File: src/rtl/tangram_input_pkg.sv
`default_nettype none
// +------------------------------------------------------------------+
// | tangram_input_pkg: shared types/constants for button front end   |
// | Rev 1.0                                                          |
// +------------------------------------------------------------------+
package tangram_input_pkg;

    typedef enum logic [1:0] {
        IDLE      = 2'd0,
        ISSUED    = 2'd1,
        WAIT_DONE = 2'd2,
        GAP       = 2'd3
    } btn_state_e;

    localparam int BTN_L = 0;
    localparam int BTN_R = 1;
    localparam int BTN_U = 2;
    localparam int BTN_D = 3;

    typedef logic [3:0] btn_vec_t;

    localparam int ISSUE_TIMEOUT = 15;

    function automatic int max3(input int a, input int b, input int c);
        int m;
        m = (a > b) ? a : b;
        return (m > c) ? m : c;
    endfunction

endpackage
`default_nettype wire

File: src/rtl/button_debounce.sv
`default_nettype none
// +------------------------------------------------------------------+
// | button_debounce: 2-FF synchroniser plus stable-level debouncer   |
// | Rev 1.0                                                          |
// +------------------------------------------------------------------+
module button_debounce
    import tangram_input_pkg::*;
#(
    parameter int DEBOUNCE_CYCLES = 1_000_000,
    parameter int CNTW            = $clog2(DEBOUNCE_CYCLES + 1)
) (
    input  logic clk,
    input  logic rst_n,
    input  logic raw_i,
    output logic deb_o
);

    localparam logic [CNTW-1:0] CNT_LAST = CNTW'(DEBOUNCE_CYCLES - 1);

    logic            sync1_q;
    logic            sync2_q;
    logic            deb_q;
    logic [CNTW-1:0] cnt_q;

    // Counter only advances while the synchronised level disagrees with the
    // accepted level; any agreement restarts the stability window.
    always_ff @(posedge clk or negedge rst_n) begin
        if (!rst_n) begin
            sync1_q <= 1'b0;
            sync2_q <= 1'b0;
            deb_q   <= 1'b0;
            cnt_q   <= '0;
        end else begin
            sync1_q <= raw_i;
            sync2_q <= sync1_q;
            if (sync2_q == deb_q) begin
                cnt_q <= '0;
            end else if (cnt_q == CNT_LAST) begin
                deb_q <= ~deb_q;
                cnt_q <= '0;
            end else begin
                cnt_q <= cnt_q + 1'b1;
            end
        end
    end

    assign deb_o = deb_q;

endmodule
`default_nettype wire

File: src/rtl/button_trigger_gen.sv
`default_nettype none
// +------------------------------------------------------------------+
// | button_trigger_gen: debounced buttons -> one-cycle trigger with  |
// | latched vector; BUTTON_AUTO_REPEAT_EN enables hold auto-repeat.  |
// | Rev 1.0                                                          |
// +------------------------------------------------------------------+
module button_trigger_gen
    import tangram_input_pkg::*;
#(
    parameter int DEBOUNCE_CYCLES = 1_000_000,
    parameter int REPEAT_DELAY    = 40_000_000,
    parameter int REPEAT_PERIOD   = 5_000_000,
    parameter int CNTW            = $clog2(max3(DEBOUNCE_CYCLES, REPEAT_DELAY, REPEAT_PERIOD) + 1)
) (
    input  logic clk,
    input  logic rst_n,
    input  logic l_raw,
    input  logic r_raw,
    input  logic u_raw,
    input  logic d_raw,
    input  logic busy,
    output logic trigger,
    output logic l_btn,
    output logic r_btn,
    output logic u_btn,
    output logic d_btn
);

    localparam logic [3:0] WDOG_LAST = 4'(ISSUE_TIMEOUT - 1);

    btn_vec_t raw_vec;
    btn_vec_t pressed;

    assign raw_vec[BTN_L] = l_raw;
    assign raw_vec[BTN_R] = r_raw;
    assign raw_vec[BTN_U] = u_raw;
    assign raw_vec[BTN_D] = d_raw;

    for (genvar gi = 0; gi < 4; gi++) begin : g_btn
        button_debounce #(
            .DEBOUNCE_CYCLES (DEBOUNCE_CYCLES),
            .CNTW            (CNTW)
        ) u_debounce (
            .clk   (clk),
            .rst_n (rst_n),
            .raw_i (raw_vec[gi]),
            .deb_o (pressed[gi])
        );
    end

    btn_state_e state_q, state_d;
    btn_vec_t   btn_q, btn_d;
    logic       trigger_q, trigger_d;
    logic [3:0] wdog_q, wdog_d;

`ifdef BUTTON_AUTO_REPEAT_EN
    localparam logic [CNTW-1:0] RPT_FIRST = CNTW'(REPEAT_DELAY);
    localparam logic [CNTW-1:0] RPT_NEXT  = CNTW'(REPEAT_PERIOD);

    logic [CNTW-1:0] rpt_cnt_q, rpt_cnt_d;
    logic            repeat_q, repeat_d;
`endif

    always_comb begin
        state_d   = state_q;
        btn_d     = btn_q;
        trigger_d = 1'b0;
        wdog_d    = '0;
`ifdef BUTTON_AUTO_REPEAT_EN
        rpt_cnt_d = rpt_cnt_q;
        repeat_d  = repeat_q;
`endif
        case (state_q)
            IDLE: begin
                btn_d = '0;
`ifdef BUTTON_AUTO_REPEAT_EN
                repeat_d = 1'b0;
`endif
                if ((pressed != '0) && !busy) begin
                    btn_d     = pressed;
                    trigger_d = 1'b1;
                    state_d   = ISSUED;
                end
            end
            ISSUED: begin
                // Watchdog keeps a consumer that never answers from stalling us.
                wdog_d = wdog_q + 4'd1;
                if (busy || (wdog_q == WDOG_LAST)) begin
                    state_d = WAIT_DONE;
                end
            end
            WAIT_DONE: begin
                if (!busy) begin
                    state_d = GAP;
`ifdef BUTTON_AUTO_REPEAT_EN
                    rpt_cnt_d = repeat_q ? RPT_NEXT : RPT_FIRST;
`endif
                end
            end
            GAP: begin
                // Release is checked first so it beats a coincident expiry.
                if (pressed == '0) begin
                    state_d = IDLE;
                    btn_d   = '0;
                end
`ifdef BUTTON_AUTO_REPEAT_EN
                else if (rpt_cnt_q == '0) begin
                    btn_d     = pressed;
                    trigger_d = 1'b1;
                    repeat_d  = 1'b1;
                    state_d   = ISSUED;
                end else begin
                    rpt_cnt_d = rpt_cnt_q - 1'b1;
                end
`endif
            end
            default: begin
                state_d = IDLE;
                btn_d   = '0;
            end
        endcase
    end

    always_ff @(posedge clk or negedge rst_n) begin
        if (!rst_n) begin
            state_q   <= IDLE;
            btn_q     <= '0;
            trigger_q <= 1'b0;
            wdog_q    <= '0;
`ifdef BUTTON_AUTO_REPEAT_EN
            rpt_cnt_q <= '0;
            repeat_q  <= 1'b0;
`endif
        end else begin
            state_q   <= state_d;
            btn_q     <= btn_d;
            trigger_q <= trigger_d;
            wdog_q    <= wdog_d;
`ifdef BUTTON_AUTO_REPEAT_EN
            rpt_cnt_q <= rpt_cnt_d;
            repeat_q  <= repeat_d;
`endif
        end
    end

    assign trigger = trigger_q;
    assign l_btn   = btn_q[BTN_L];
    assign r_btn   = btn_q[BTN_R];
    assign u_btn   = btn_q[BTN_U];
    assign d_btn   = btn_q[BTN_D];

endmodule
`default_nettype wire

File: config.mk
export PLATFORM = ihp-sg13g2
export DESIGN_NAME = button_trigger_gen
export DESIGN_NICKNAME = d
export VERILOG_FILES = /design/src/rtl/tangram_input_pkg.sv /design/src/rtl/button_debounce.sv /design/src/rtl/button_trigger_gen.sv
export SDC_FILE = /design/constraint.sdc
export NUM_CORES = 1
export LEC_CHECK = 0
export BUFFER_PORTS_ARGS = -buffer_cell sg13g2_buf_2
export CORE_ASPECT_RATIO = 1.75
export CORE_MARGIN = 35
export CORE_UTILIZATION = 50
export CTS_BUF_LIST = sg13g2_buf_4 sg13g2_buf_8
export CTS_CLUSTER_DIAMETER = 30
export DETAILED_ROUTE_END_ITERATION = 7
export PLACE_DENSITY = 0.68
export SLEW_MARGIN = 0
export SYNTH_ARGS = -nofsm -noshare
export SYNTH_HDL_FRONTEND = slang
export SYNTH_SLANG_ARGS = --single-unit
File: constraint.sdc
create_clock -name clk -period 3.46 [get_ports clk]
set_input_delay 0.173 -clock clk [delete_from_list [all_inputs] [get_ports clk]]
set_output_delay 0.173 -clock clk [all_outputs]
set_load 0.02 [all_outputs]
Word-level counts from Yosys, hierarchy flattened
Index checks and enable logic that the tools add are counted.

operators by class
  add/sub/neg operators = 5
  multiply operators = 0
  div/mod/pow operators = 0
  magnitude comparators = 0
  equality and inequality tests = 16
  shift-type cells = 0
  mux-type cells = 19
  bitwise operators = 8
  reductions and logical operators = 13

operators by type and width
  kind                   count
  $mux 26                8
  $add 26x1->26 const B  4
  $eq 26x20->1 const B   4
  $mux 4                 3
  $reduce_and 2->1       5
  $mux 2                 4
  $ne 2x2->1 const B     4
  $not 1->1              8
  $pmux 2 s4             1
  $pmux 4 s2             1
  $add 4x1->4 const B    1
  $eq 1x1->1             4
  $eq 2x2->1 const B     2
  $eq 4x4->1 const B     1
  $logic_not 4->1        1
  $reduce_and 4->1       1
  $reduce_bool 4->1      1
  $eq 2x1->1 const B     1
  $logic_not 2->1        1
  $mux 1                 2
  $reduce_bool 2->1      1
  $logic_and 1x1->1      1
  $logic_not 1->1        1
  $logic_or 1x1->1       1

word-level totals
  register bits after elaboration = 127
  bits in latches = 0
  bits in writable memories = 0
  ROM bits = 0
  input bits = 7
  output and inout bits = 5
  word-level logic and storage cells = 81
  memories = 0

Logic depth before layout (Yosys ltp)
Gate-level depths: netlist of the first run.

  depth in word-level cells = 4
  gate-level depth with buffers = 8
  mapped depth without buffers = 4

By module
Synthesis of the first run repeated with hierarchy kept, for this count alone.

unflattened totals
  cell total of the unflattened synthesis = 663
  area, all modules = 11,839.0 um^2

modules (own cells, without submodules)
  module              instances  cells each  area an instance (um^2)  sequential area each (um^2)
  button_debounce     4          153         2,734.3                  1,420.7
  button_trigger_gen  1          51          901.8                    538.9

Worst setup path before layout of the first run
OpenSTA, ideal clock, no wires.

  path type = register to register
  start = reg g_btn[0].u_debounce.cnt_q[0]
  end = reg g_btn[0].u_debounce.cnt_q[19]
  setup time = 0.137 ns
  arrival = 1.009 ns
  required time = 3.323 ns
  slack = 2.314 ns
  cell stages (with the launch flop) = 9
  path buffers = 4
  period minus slack after synthesis = 1.146 ns
  cell sequence = dfrbpq_1 buf_8 nand4_1 buf_4 or4_2 buf_4 buf_4 o21ai_1 a221oi_1

on the way
  longest elaborated chain between the ends = 3
  elaborated cells between the ends (all ways) = 4
  those cells by class = add/sub: 1; eq/ne: 1; mux: 2

RTL lines
  what                                                  line                                          text
  start: declaration                                    button_debounce.sv:23                         logic [CNTW-1:0] cnt_q;
  start signal: assignment                              button_debounce.sv:42                         cnt_q <= cnt_q + 1'b1;
  $add 26x1->26 / $eq 26x20->1 (equally long branches)  button_debounce.sv:42, button_debounce.sv:38
  $mux 26 *                                             button_debounce.sv:38                         end else if (cnt_q == CNT_LAST) begin
  $mux 26 *                                             button_debounce.sv:36                         if (sync2_q == deb_q) begin

Mark *: on every way between the ends. The rest lies on a longest branch, timed or not.
A chain may end at the register's enable or synchronous reset.

Worst setup path in the final report of the first run
  start = reg g_btn[3].u_debounce.cnt_q[0]
  end = reg g_btn[3].u_debounce.cnt_q[25]

on the way
  longest elaborated chain between the ends = 3
  elaborated cells between the ends (all ways) = 4
  those cells by class = add/sub: 1; eq/ne: 1; mux: 2

RTL lines
  what                                                  line
  start: declaration                                    button_debounce.sv:23
  start signal: assignment                              button_debounce.sv:42
  $add 26x1->26 / $eq 26x20->1 (equally long branches)  button_debounce.sv:42, button_debounce.sv:38
  $mux 26 *                                             button_debounce.sv:38
  $mux 26 *                                             button_debounce.sv:36

Marks and branches as above.

==> results.yml, run 1 <==
power:
  power.density_nw_per_um2: 285.8
  vdd_ir_drop_max_v: 0.002766
  static-leakage-power_nw: 721.8
global_route:
  first_global_vias: 4945
  largest_net_degree_at_the_start_of_global_routing: 17
  grt_first_pass_wirelength_um: 31190
  gr-total-overflow: 0
  grt_antenna_before_repair: 0
  global_route.usage.total: 0.04918
layout:
  num-nets-final: 746
  area_delta_synth_final_pct: 8.524
  post_route_cells_drive_above_1_share: 0.09214
  instances_no_fill: 738
  n_antenna_cell: 0
  layout.core_utilization: 0.5592
  stdcell_area_um2: 13120
routing:
  avgRoutedWirePerCell_um: 26.00
  viasPerCell: 6.997
  detailed_routing_iterations_pass_1: 4
  count_of_vias_placed_by_the_detailed_router: 5164
  detail_route.iter0.violations: 278
  final_antenna_net_count: 0
  drt_drc_violations_left: 0
  wirelength_um: 19190
hold_path:
  timing.hold.worst_path_depth: 2
  hold_path_startpoint: "busy"
  worst_hold_path.endpoint: "trigger$_DFF_PN0_"
  hold_class: "primary input to register"
sta:
  max_freq_ghz: 0.6279
  fanout_violations: 1
  period_utilisation_layout: 0.4603
  finalCriticalPeriod_ns: 1.593
  max_slew.worst_pin.slew_ns: 0.4210
  setup_total_negative_slack_ns: 0
  finalMaxSlewViolations: 0
  report.final.hold_viol_count: 0
  setup_viol: 0
  clock_skew_ns: 0.008939
  timing.slew.headroom: 0.8321
  grt_setup_unrepaired: "false"
job:
  cap_viol_max_count: 0
run_status:
  status: "complete, but fails checks"
  violations: "fanout limit"
synth:
  synth_ff_type: "dfrbpq_1"
  ys_seq_area_frac: 0.5146
  syn_avg_cell_area_um2: 17.65
  postSynthNetCount: 692
  yosys_warnings: 1
  yosys.cell_types.count: 32
  synthDominantAreaCellType: "dfrbpq_1"
  synthesized_instance_count: 685
  synth.most_common_cell: "dfrbpq_1"
  synth_top_cell_area_share: 0.5146
  ys_seq_elements: 127
  post_synth_instance_area_um2: 12090
  post_synth_main_area_contributors: "dfrbpq_1 (51%), nor2_1 (3.9%), xnor2_1 (3.7%)"
  synth_common_cells: "dfrbpq_1 (127), nor2_1 (65), nand2_1 (46), o21ai_1 (44), nand4_1 (38)"
floorplanning:
  rows: 53
  die_w_um: 187.5
  floorplan.initialDensity: 0.5152
  die-area_um2: 51710
  die_h_um: 275.7
  io-pin-count: 12
  taps_inserted: 0
  design.core.area_um2: 23460
worst_setup_path:
  crit_path_start_kind: "register"
  critical_path.endpoint_type: "register"
  crit-reg2reg-launch: "g_btn[3].u_debounce.cnt_q[0]$_DFF_PN0_"
  path_cells: "nand4_1 > or4_1 > buf_1 > nor3_1 > mux2_1"
  crit_path_max_fanout: 8
  timing_worst_setup_path_type: "register to register"
  worst_path_max_delay_cell: "nand4_1"
  arrival_ns: 1.77
  r2r_cells: 5
  reg2reg_slack_ns: 1.87
  slowest_delay_ns: 0.36
  worst-endpoint-required_ns: 3.64
  terminus_of_the_critical_flop_to_flop_path: "g_btn[3].u_debounce.cnt_q[25]$_DFF_PN0_"
cts:
  tritoncts_clock_tree: "done"
  cts.sink_count: 127
  cts_max_level: 5
  postCtsSetupRepairBufs: 0
  cts_made_buffers: 49
  clock_tree_buffer_depth: 3
  clock-root-buffer: "buf_8"
  clk_pin_slew_worst_paths_ns: 0.02
  worst_skew_pair_later_pin_latency_ns: 0.30
place:
  dpl-instance-area_um2: 11890
  port-buffer-count: 11
  globalplace.congestion: 0.4692
  hpwl_um: 14080
  place_inst: 684
worst max-delay path, delay by kind of cell (launching register included):
kind / cells / cell delay (ns)
AND/OR/NAND/NOR: 3 / 0.88
buffers and inverters: 1 / 0.17
flip-flops: 1 / 0.23
multiplexers: 1 / 0.19
area by class of cell:
cell class | count | area (µm²)
Fill cell | 1221 | 10340
Timing Repair Buffer | 59 | 484.4
Clock inverter | 1 | 5.443
Clock buffer | 49 | 1156
Multi-Input combinational cell | 482 | 5144
Sequential cell | 127 | 6222
Inverter | 20 | 108.9
layer usage:
layer / vias up / wire [µm] / global-route usage
Metal1: 2662 / - / -
Metal2: 2381 / 11990 / 0.1456
Metal3: 119 / 6657 / 0.06053
Metal4: 2 / 519 / 0.0001673
Metal5: - / 21 / 0
worst max-delay path by stage:
| stage | from | endpoint | depth (start not counted) |
|---|---|---|---|
| final | g_btn[3].u_debounce.cnt_q[0]$_DFF_PN0_ | g_btn[3].u_debounce.cnt_q[25]$_DFF_PN0_ | 5 |
| after global routing | g_btn[3].u_debounce.cnt_q[0]$_DFF_PN0_ | g_btn[3].u_debounce.cnt_q[25]$_DFF_PN0_ | 5 |
| after global placement | g_btn[3].u_debounce.cnt_q[0]$_DFF_PN0_ | g_btn[3].u_debounce.cnt_q[25]$_DFF_PN0_ | 5 |
| after floorplan | g_btn[0].u_debounce.cnt_q[0]$_DFF_PN0_ | g_btn[0].u_debounce.cnt_q[19]$_DFF_PN0_ | 8 |
| after CTS | g_btn[3].u_debounce.cnt_q[0]$_DFF_PN0_ | g_btn[3].u_debounce.cnt_q[25]$_DFF_PN0_ | 5 |
| after detailed placement | g_btn[3].u_debounce.cnt_q[0]$_DFF_PN0_ | g_btn[3].u_debounce.cnt_q[25]$_DFF_PN0_ | 5 |
repair_timing:
item | CTS | global route
resized for setup | 0 | 0
hold buffers | 4 | 0
endpoints found under the hold margin | 4 | 0
cells by family (layout without fill, tap and decap cells):
kind of cell    after synthesis  after routing  synth area share
buf+inv                      76            129           0.05988
compound gates              102            102           0.08645
flops                       127            127            0.5146
xor+xnor                     54             54           0.06484
mux                           9              9           0.01351
simple gates                317            317            0.2607
where the power goes:
part           internal, W  switching (W)  total [W]
Combinational    0.0000546      0.0000964   0.000151
Clock              0.00103       0.000473    0.00151
Sequential         0.00206      0.0000334    0.00209
Total              0.00315       0.000603    0.00375
registers in the layout (all words and copies together) (netlist names):
signal	flops
state_q	2
btn_q	4
g_btn.u_debounce.deb_o	4
g_btn.u_debounce.sync1_q	4
g_btn.u_debounce.sync2_q	4
wdog_q	4
g_btn.u_debounce.cnt_q	104
trigger	1
through the flow:
step | setup WS [ns] | hold WS (ns) | total power (W)
2_1_floorplan | 2.314 | 0.1836 | 0.002185
3_3_place_gp | 1.989 | 0.1864 | 0.002248
3_5_place_dp | 1.907 | 0.1890 | 0.002256
4_1_cts | 1.897 | 0.05153 | 0.003768
5_1_grt | 1.770 | 0.04568 | 0.003860
6_report | 1.867 | 0.06250 | 0.003749
cell usage in the layout, fill, tap and decap left out, types with 6 or more instances in the layout:
cell type / instances
dfrbpq_1: 127
inv_1: 21
xor2_1: 23
and3_1: 9
nor4_1: 19
and2_1: 12
nand3_1: 30
buf_1: 44
buf_2: 11
nor2_1: 65
xnor2_1: 31
nand2_1: 46
nand4_1: 38
a21oi_1: 35
nor3_1: 17
a221oi_1: 20
and4_1: 18
mux2_1: 9
or4_1: 7
buf_8: 49
or3_1: 32
o21ai_1: 44
nor2b_1: 6
(Power assumes the default switching activity.)
==> inputs of run 2 (changes only) <==
--- a/config.mk
+++ b/config.mk
@@ -5,6 +5,7 @@
 export SDC_FILE = /design/constraint.sdc
 export NUM_CORES = 1
 export LEC_CHECK = 0
+export ABC_AREA = 1
 export BUFFER_PORTS_ARGS = -buffer_cell sg13g2_buf_2
 export CORE_ASPECT_RATIO = 1.75
 export CORE_MARGIN = 35
@@ -12,7 +13,7 @@
 export CTS_BUF_LIST = sg13g2_buf_4 sg13g2_buf_8
 export CTS_CLUSTER_DIAMETER = 30
 export DETAILED_ROUTE_END_ITERATION = 7
-export PLACE_DENSITY = 0.68
+export PLACE_DENSITY = 0.69
 export SLEW_MARGIN = 0
 export SYNTH_ARGS = -nofsm -noshare
 export SYNTH_HDL_FRONTEND = slang
==> constraint.sdc (replaced) <==
create_clock -name clk -period 1.6 [get_ports clk]
set_input_delay 0.08 -clock clk [delete_from_list [all_inputs] [get_ports clk]]
set_output_delay 0.08 -clock clk [all_outputs]
set_load 0.02 [all_outputs]
==> run 2 against run 1 <==
Core utilization increased by 9.3 points. Largest power group unchanged. Critical path depth rose by 10. Via count down 3.3%. Combinational power grew 57%. Sequential share of layout area decreased by 1.2 points. Synthesized area down 13%. Register-to-register slack worse by 2.0 ns. Synthesized cell count decreased by 6.6%. First-iteration DRC count rose by 24%. Final area is 2.8% higher. Wire length fell by 7.5%. Maximum frequency fell by 9.7%. The flow finishes with violations (fanout limit, setup timing). Largest cell class unchanged.
==> results.yml, run 2 <==
global_route:
  first_global_vias: 4983
  global_route.usage.total: 0.05236
  grt_antenna_before_repair: 0
  largest_net_degree_at_the_start_of_global_routing: 17
  grt_first_pass_wirelength_um: 29390
  gr-total-overflow: 0
worst_setup_path:
  slowest_delay_ns: 0.18
  arrival_ns: 1.93
  timing_worst_setup_path_type: "register to register"
  path_cells: "nand3_1 > nor2b_2 > nand2_2 > nor2b_2 > nand2_2 > nor4_2 > nand2_2 > nor2_2 > nand2_2 > buf_2 > nor4_2 > nand2_2 > nor3_2 > nor2_1 > nor3_1"
  reg2reg_slack_ns: -0.16
  worst-endpoint-required_ns: 1.76
  worst_path_max_delay_cell: "dfrbpq_2"
  crit_path_start_kind: "register"
  timing.critical_path.mode_cell: "nand2_2"
  critical_path.endpoint_type: "register"
  crit_path_max_fanout: 4
sta:
  report.final.hold_viol_count: 0
  max_freq_ghz: 0.5673
  post-route-worst-setup-slack_ns: -0.1628
  max_slew.worst_pin.slew_ns: 0.4068
  timing.slew.headroom: 0.8378
  setup_viol: 24
  clock_skew_ns: 0.006668
  finalMaxSlewViolations: 0
  worst_hold_slack_ns: 0.09184
  period_utilisation_layout: 1.102
  setup_total_negative_slack_ns: -1.706
  grt_setup_unrepaired: "true"
  fanout_violations: 1
  finalCriticalPeriod_ns: 1.763
cts:
  cts.sink_count: 127
  clock-root-buffer: "buf_8"
  clock_tree_buffer_depth: 3
  worst_skew_pair_later_pin_latency_ns: 0.30
  cts_max_level: 5
  tritoncts_clock_tree: "done"
  clk_pin_slew_worst_paths_ns: 0.02
  cts_made_buffers: 49
synth:
  postSynthNetCount: 647
  yosys_warnings: 1
  yosys.cell_types.count: 25
  synth_ff_type: "dfrbpq_1"
  syn_avg_cell_area_um2: 16.43
  ys_seq_area_frac: 0.5916
  synthDominantAreaCellType: "dfrbpq_1"
  post_synth_instance_area_um2: 10520
  ys_seq_elements: 127
  synth.most_common_cell: "dfrbpq_1"
  synth_common_cells: "dfrbpq_1 (127), nor2_1 (124), nor3_1 (98), inv_1 (88), nand2_1 (53)"
  synthesized_instance_count: 640
  synth_top_cell_area_share: 0.5916
  post_synth_main_area_contributors: "dfrbpq_1 (59%), nor2_1 (8.6%), nor3_1 (8.5%)"
power:
  vdd_ir_drop_max_v: 0.005690
  static-leakage-power_nw: 532.7
  power.density_nw_per_um2: 588.6
  total_power_w: 0.007938
place:
  port-buffer-count: 11
  globalplace.congestion: 0.4794
  hpwl_um: 12070
  place_inst: 747
floorplanning:
  die_w_um: 179.6
  io-pin-count: 12
  design.core.area_um2: 20680
  taps_inserted: 0
  floorplan.initialDensity: 0.5084
  die_h_um: 261.9
  die-area_um2: 47040
  rows: 50
layout:
  n_antenna_cell: 0
  area_delta_synth_final_pct: 28.24
  instances_no_fill: 867
  mostFrequentLayoutCells: "buf_1 (145), dfrbpq_1 (122), nor2_1 (107)"
  largest_register: "g_btn.u_debounce.cnt_q"
  largest_reg_flops: 104
  mostFrequentLayoutCell: "buf_1"
  post_route_cells_drive_above_1_share: 0.2215
  num-nets-final: 872
job:
  cap_viol_max_count: 0
run_status:
  violations: "fanout limit, setup timing"
  status: "complete, but fails checks"
routing:
  final_antenna_net_count: 0
  metal4_length_um: 1048
  viasPerCell: 5.759
  drt_drc_violations_left: 0
  avgRoutedWirePerCell_um: 20.47
  detailed_routing_iterations_pass_1: 4
  wl_metal2_um: 10560
  detail_route.iter0.violations: 345
  wirelength_um: 17750
  wl_metal3_um: 6145
  count_of_vias_placed_by_the_detailed_router: 4993
hold_path:
  hold_class: "primary input to register"
-- run 2: cell types whose count changed after synthesis, moves of 17 or more --
cell      before  now
nor3_1        17   98
inv_1         20   88
nor2_1        65  124
or3_1         32    0
o21ai_1       44   13
xnor2_1       31    3
nand4_1       38   14
buf_1         27    4
a221oi_1      20    0
a21oi_1       35   16
and4_1        18    0
xor2_1        23    6
-- run 2: stage by stage --
step	utilization	setup WS, ns	area, µm²
after floorplan	-	-0.1298	10590
after global placement	0.5507	-0.07687	11390
after detailed placement	0.5507	-0.1023	11390
after CTS	0.6381	-0.09309	13200
after global routing	0.6520	-0.3432	13490
final	0.6520	-0.1628	13490
-- run 2: worst paths after layout --
path                                                             start                                      end  cells past startpoint
worst max-delay path            g_btn[0].u_debounce.cnt_q[0]$_DFF_PN0_  g_btn[0].u_debounce.cnt_q[20]$_DFF_PN0_                     15
worst min-delay path                                              busy                   state_q[0]$_DFFE_PN0P_                      4
worst max register to register  g_btn[0].u_debounce.cnt_q[0]$_DFF_PN0_  g_btn[0].u_debounce.cnt_q[20]$_DFF_PN0_                     15
worst min register to register   g_btn[0].u_debounce.sync1_q$_DFF_PN0_    g_btn[0].u_debounce.sync2_q$_DFF_PN0_                      0
max in group asynchronous                                        rst_n   g_btn[1].u_debounce.cnt_q[0]$_DFF_PN0_                      3
min in group asynchronous                                        rst_n  g_btn[3].u_debounce.cnt_q[10]$_DFF_PN0_                      2
-- run 2: per-layer routing --
metal	GRT usage	part of all wire	vias up
Metal5	0	0	-
Metal4	0.001391	0.059	0
Metal3	0.06732	0.35	158
Metal2	0.1485	0.59	2178
Metal1	-	-	2657
-- run 2: cell type report --
cell class              count  area (µm²)
repair buffers            178        1424
flip-flops and latches    127        6231
clock inverters             4       21.77
fillers                  1002        7198
clock buffers              49        1156
inverters                  88       493.5
multi-input cells         421        4160
-- run 2: kinds of logic (layout without fill, tap and decap cells) --
| kind of cell | after synthesis | count (layout) | synth area share |
|---|---|---|---|
| xor gates and xnor gates | 9 | 9 | 0.01242 |
| buffers and inverters | 92 | 319 | 0.04831 |
| AOI/OAI and AO/OA | 29 | 29 | 0.02502 |
| muxes | 3 | 3 | 0.005176 |
| DFF | 127 | 127 | 0.5916 |
| and+or+nand+nor | 380 | 380 | 0.3175 |
-- run 2: repair_timing --
action                                 CTS  global route
gates resized for setup                 19            59
hold buffers                             4             0
setup buffers                           62            24
setup endpoints to repair               22            55
endpoints found under the hold margin    4             0
pin swaps                               16            27
-- run 2: power by group --
group / internal (W) / switching [W]
clock: 0.00224 / 0.00103
combinational: 0.0000756 / 0.000161
sequential: 0.00439 / 0.0000356
-- run 2: critical path, delay by kind of cell (launching register included) --
kind                   cells  cell delay [ns]
buffers and inverters      1             0.09
and+or+nand+nor           14             1.36
DFF                        1             0.18
==> inputs of run 3 (changes only) <==
--- a/config.mk
+++ b/config.mk
@@ -10,7 +10,7 @@
 export CORE_ASPECT_RATIO = 1.75
 export CORE_MARGIN = 35
 export CORE_UTILIZATION = 50
-export CTS_BUF_LIST = sg13g2_buf_4 sg13g2_buf_8
+export CTS_BUF_LIST = sg13g2_buf_2
 export CTS_CLUSTER_DIAMETER = 30
 export DETAILED_ROUTE_END_ITERATION = 7
 export PLACE_DENSITY = 0.69
==> constraint.sdc (replaced) <==
create_clock -name clk -period 1.78 [get_ports clk]
set_input_delay 0.089 -clock clk [delete_from_list [all_inputs] [get_ports clk]]
set_output_delay 0.089 -clock clk [all_outputs]
set_load 0.02 [all_outputs]
==> run 3 against run 2 <==
The run still ends with fanout limit, setup timing unresolved. Power fell by 32%. Non-clock buffer count shrank 16. Sequential share of layout area rose by 3.1 points. Die area did not move. Clock skew up 0.014 ns. Worst hold slack worse by 0.028 ns. Via count increased by 2.1%. First-iteration DRC count decreased by 6.4%. Final cell count decreased by 2.2%. Worst setup slack gained 0.0057 ns. Final area is 6.2% lower. Sequential power is 11% lower.
==> results.yml, run 3 (same netlist as run 2, synthesis figures left out) <==
run_status:
  status: "complete, but fails checks"
  violations: "fanout limit, setup timing"
place:
  globalplace.congestion: 0.4743
  pre_cts_slack_ns: -0.05215
  port-buffer-count: 11
  hpwl_um: 12480
layout:
  area_delta_synth_final_pct: 20.32
  post_route_cells_drive_above_1_share: 0.2323
  n_antenna_cell: 0
  mostFrequentLayoutCells: "buf_1 (126), dfrbpq_1 (118), nor2_1 (105)"
  largest_reg_flops: 104
  largest_register: "g_btn.u_debounce.cnt_q"
  layout.core_utilization: 0.6118
  num-nets-final: 856
  mostFrequentLayoutCell: "buf_1"
sta:
  setup_viol: 13
  timing.slew.headroom: 0.8516
  max_slew.worst_pin.slew_ns: 0.3722
  clock_skew_ns: 0.02061
  period_utilisation_layout: 1.088
  max_freq_ghz: 0.5162
  report.final.hold_viol_count: 0
  grt_setup_unrepaired: "true"
  fanout_violations: 1
  setup_total_negative_slack_ns: -0.5122
  post-route-worst-setup-slack_ns: -0.1571
  finalMaxSlewViolations: 0
  finalCriticalPeriod_ns: 1.937
cts:
  worst_skew_pair_later_pin_latency_ns: 0.43
  clk_pin_slew_worst_paths_ns: 0.05
  tritoncts_clock_tree: "done"
  cts_made_buffers: 49
  clock_tree_buffer_depth: 3
  cts.sink_count: 127
  cts_max_level: 5
  clock-root-buffer: "buf_2"
power:
  power.density_nw_per_um2: 427.0
  static-leakage-power_nw: 560.4
  vdd_ir_drop_max_v: 0.007463
  netSwitchingFraction: 0.1618
  internal-power_w: 0.004529
  p_clk_frac: 0.228
  seq_power_share: 0.732
  power_frac_comb: 0.040
  power.net_switching_w: 0.0008740
worst_setup_path:
  cp-startpoint: "g_btn[2].u_debounce.cnt_q[0]$_DFF_PN0_"
  worst-endpoint-required_ns: 2.08
  timing_worst_setup_path_type: "register to register"
  cp_top_family: "buffers and inverters"
  crit-reg2reg-launch: "g_btn[2].u_debounce.cnt_q[0]$_DFF_PN0_"
  crit_buf_inv: 19
  path_cells: "nand3_1 > nor2b_2 > buf_1 > buf_1 > buf_1 > buf_1 > buf_1 > buf_1 > buf_1 > buf_1 > buf_1 > buf_1 > buf_1 > buf_1 > buf_1 > buf_1 > buf_1 > buf_1 > buf_1 > buf_1 > buf_1 > nor3_1"
  slowest_delay_ns: 0.20
  crit_path_max_fanout: 4
  crit_path_start_kind: "register"
  timing.critical_path.mode_cell: "buf_1"
  arrival_ns: 2.24
  critical_path.endpoint_type: "register"
  worst_path_max_delay_cell: "dfrbpq_2"
routing:
  drt_drc_violations_left: 0
  avgRoutedWirePerCell_um: 22.35
  detail_route.iter0.violations: 323
  count_of_vias_placed_by_the_detailed_router: 5099
  final_antenna_net_count: 0
  detailed_routing_iterations_pass_1: 4
  viasPerCell: 6.013
  wirelength_um: 18960
floorplanning:
  die_w_um: 179.6
  design.core.area_um2: 20680
  io-pin-count: 12
  rows: 50
  taps_inserted: 0
  floorplan.initialDensity: 0.5084
  die_h_um: 261.9
  die-area_um2: 47040
global_route:
  grt_antenna_before_repair: 0
  largest_net_degree_at_the_start_of_global_routing: 17
  first_global_vias: 4695
  grt_first_pass_wirelength_um: 28380
  gr-total-overflow: 0
  global_route.usage.total: 0.05098
hold_path:
  hold_class: "primary input to asynchronous set/reset pin"
job:
  cap_viol_max_count: 0
run 3: cell count changes in the layout (fill, tap and decap cells not counted), sizes merged:
| cell | previous run | this run |
|---|---|---|
| buf | 223 | 206 |
| inv | 92 | 89 |
| dlygate4sd3 | 4 | 5 |
run 3: repair_timing:
item / in CTS / in global routing
cloned: 0 / 0
endpoints found under the hold margin: 6 / 0
gates resized for setup: 13 / 91
setup buffers: 30 / 69
pin swaps: 9 / 44
endpoints found under the setup margin: 16 / 39
hold buffers: 5 / 0
run 3: worst paths after layout:
check	end	slack, ns	cells after the start
max	g_btn[2].u_debounce.cnt_q[3]$_DFF_PN0_	-0.16	22
min	g_btn[3].u_debounce.cnt_q[12]$_DFF_PN0_	0.06	2
max reg2reg	g_btn[2].u_debounce.cnt_q[3]$_DFF_PN0_	-0.16	22
min reg2reg	g_btn[0].u_debounce.sync2_q$_DFF_PN0_	0.20	0
max in group asynchronous	g_btn[2].u_debounce.cnt_q[9]$_DFF_PN0_	1.27	4
min in group clk	g_btn[3].u_debounce.sync1_q$_DFF_PN0_	0.13	2
run 3: routing by layer:
metal / up-vias / wire (µm) / global-route usage
Metal5: - / 28 / 0
Metal1: 2612 / - / -
Metal3: 204 / 6209 / 0.06333
Metal2: 2281 / 11450 / 0.1459
Metal4: 2 / 1268 / 0.002874
run 3: cell type report:
class	instances	area (µm²)
clock buffers	49	444.5
inverters	88	493.5
multi-input cells	421	4151
flip-flops and latches	127	6238
fillers	1069	8031
repair buffers	162	1321
clock inverters	1	5.443
run 3: power by group through the flow:
stage	clock [W]	combinational [W]	sequential [W]
2_1_floorplan	0	0.000107	0.00400
3_3_place_gp	0	0.000191	0.00400
3_5_place_dp	0	0.000200	0.00401
4_1_cts	0.00123	0.000208	0.00396
5_1_grt	0.00138	0.000240	0.00396
6_report	0.00123	0.000216	0.00396
run 3: metrics by stage:
stage | instance area [µm²] | hold slack (ns) | power [W] | std cells
6_report | 12650 | 0.06370 | 0.005404 | 848
5_1_grt | 12650 | 0.04004 | 0.005575 | 848
4_1_cts | 11820 | 0.07990 | 0.005396 | 786
3_5_place_dp | 10980 | 0.1811 | 0.004209 | 701
3_3_place_gp | 10980 | 0.1813 | 0.004196 | 701
2_1_floorplan | 10520 | 0.1212 | 0.004108 | 640
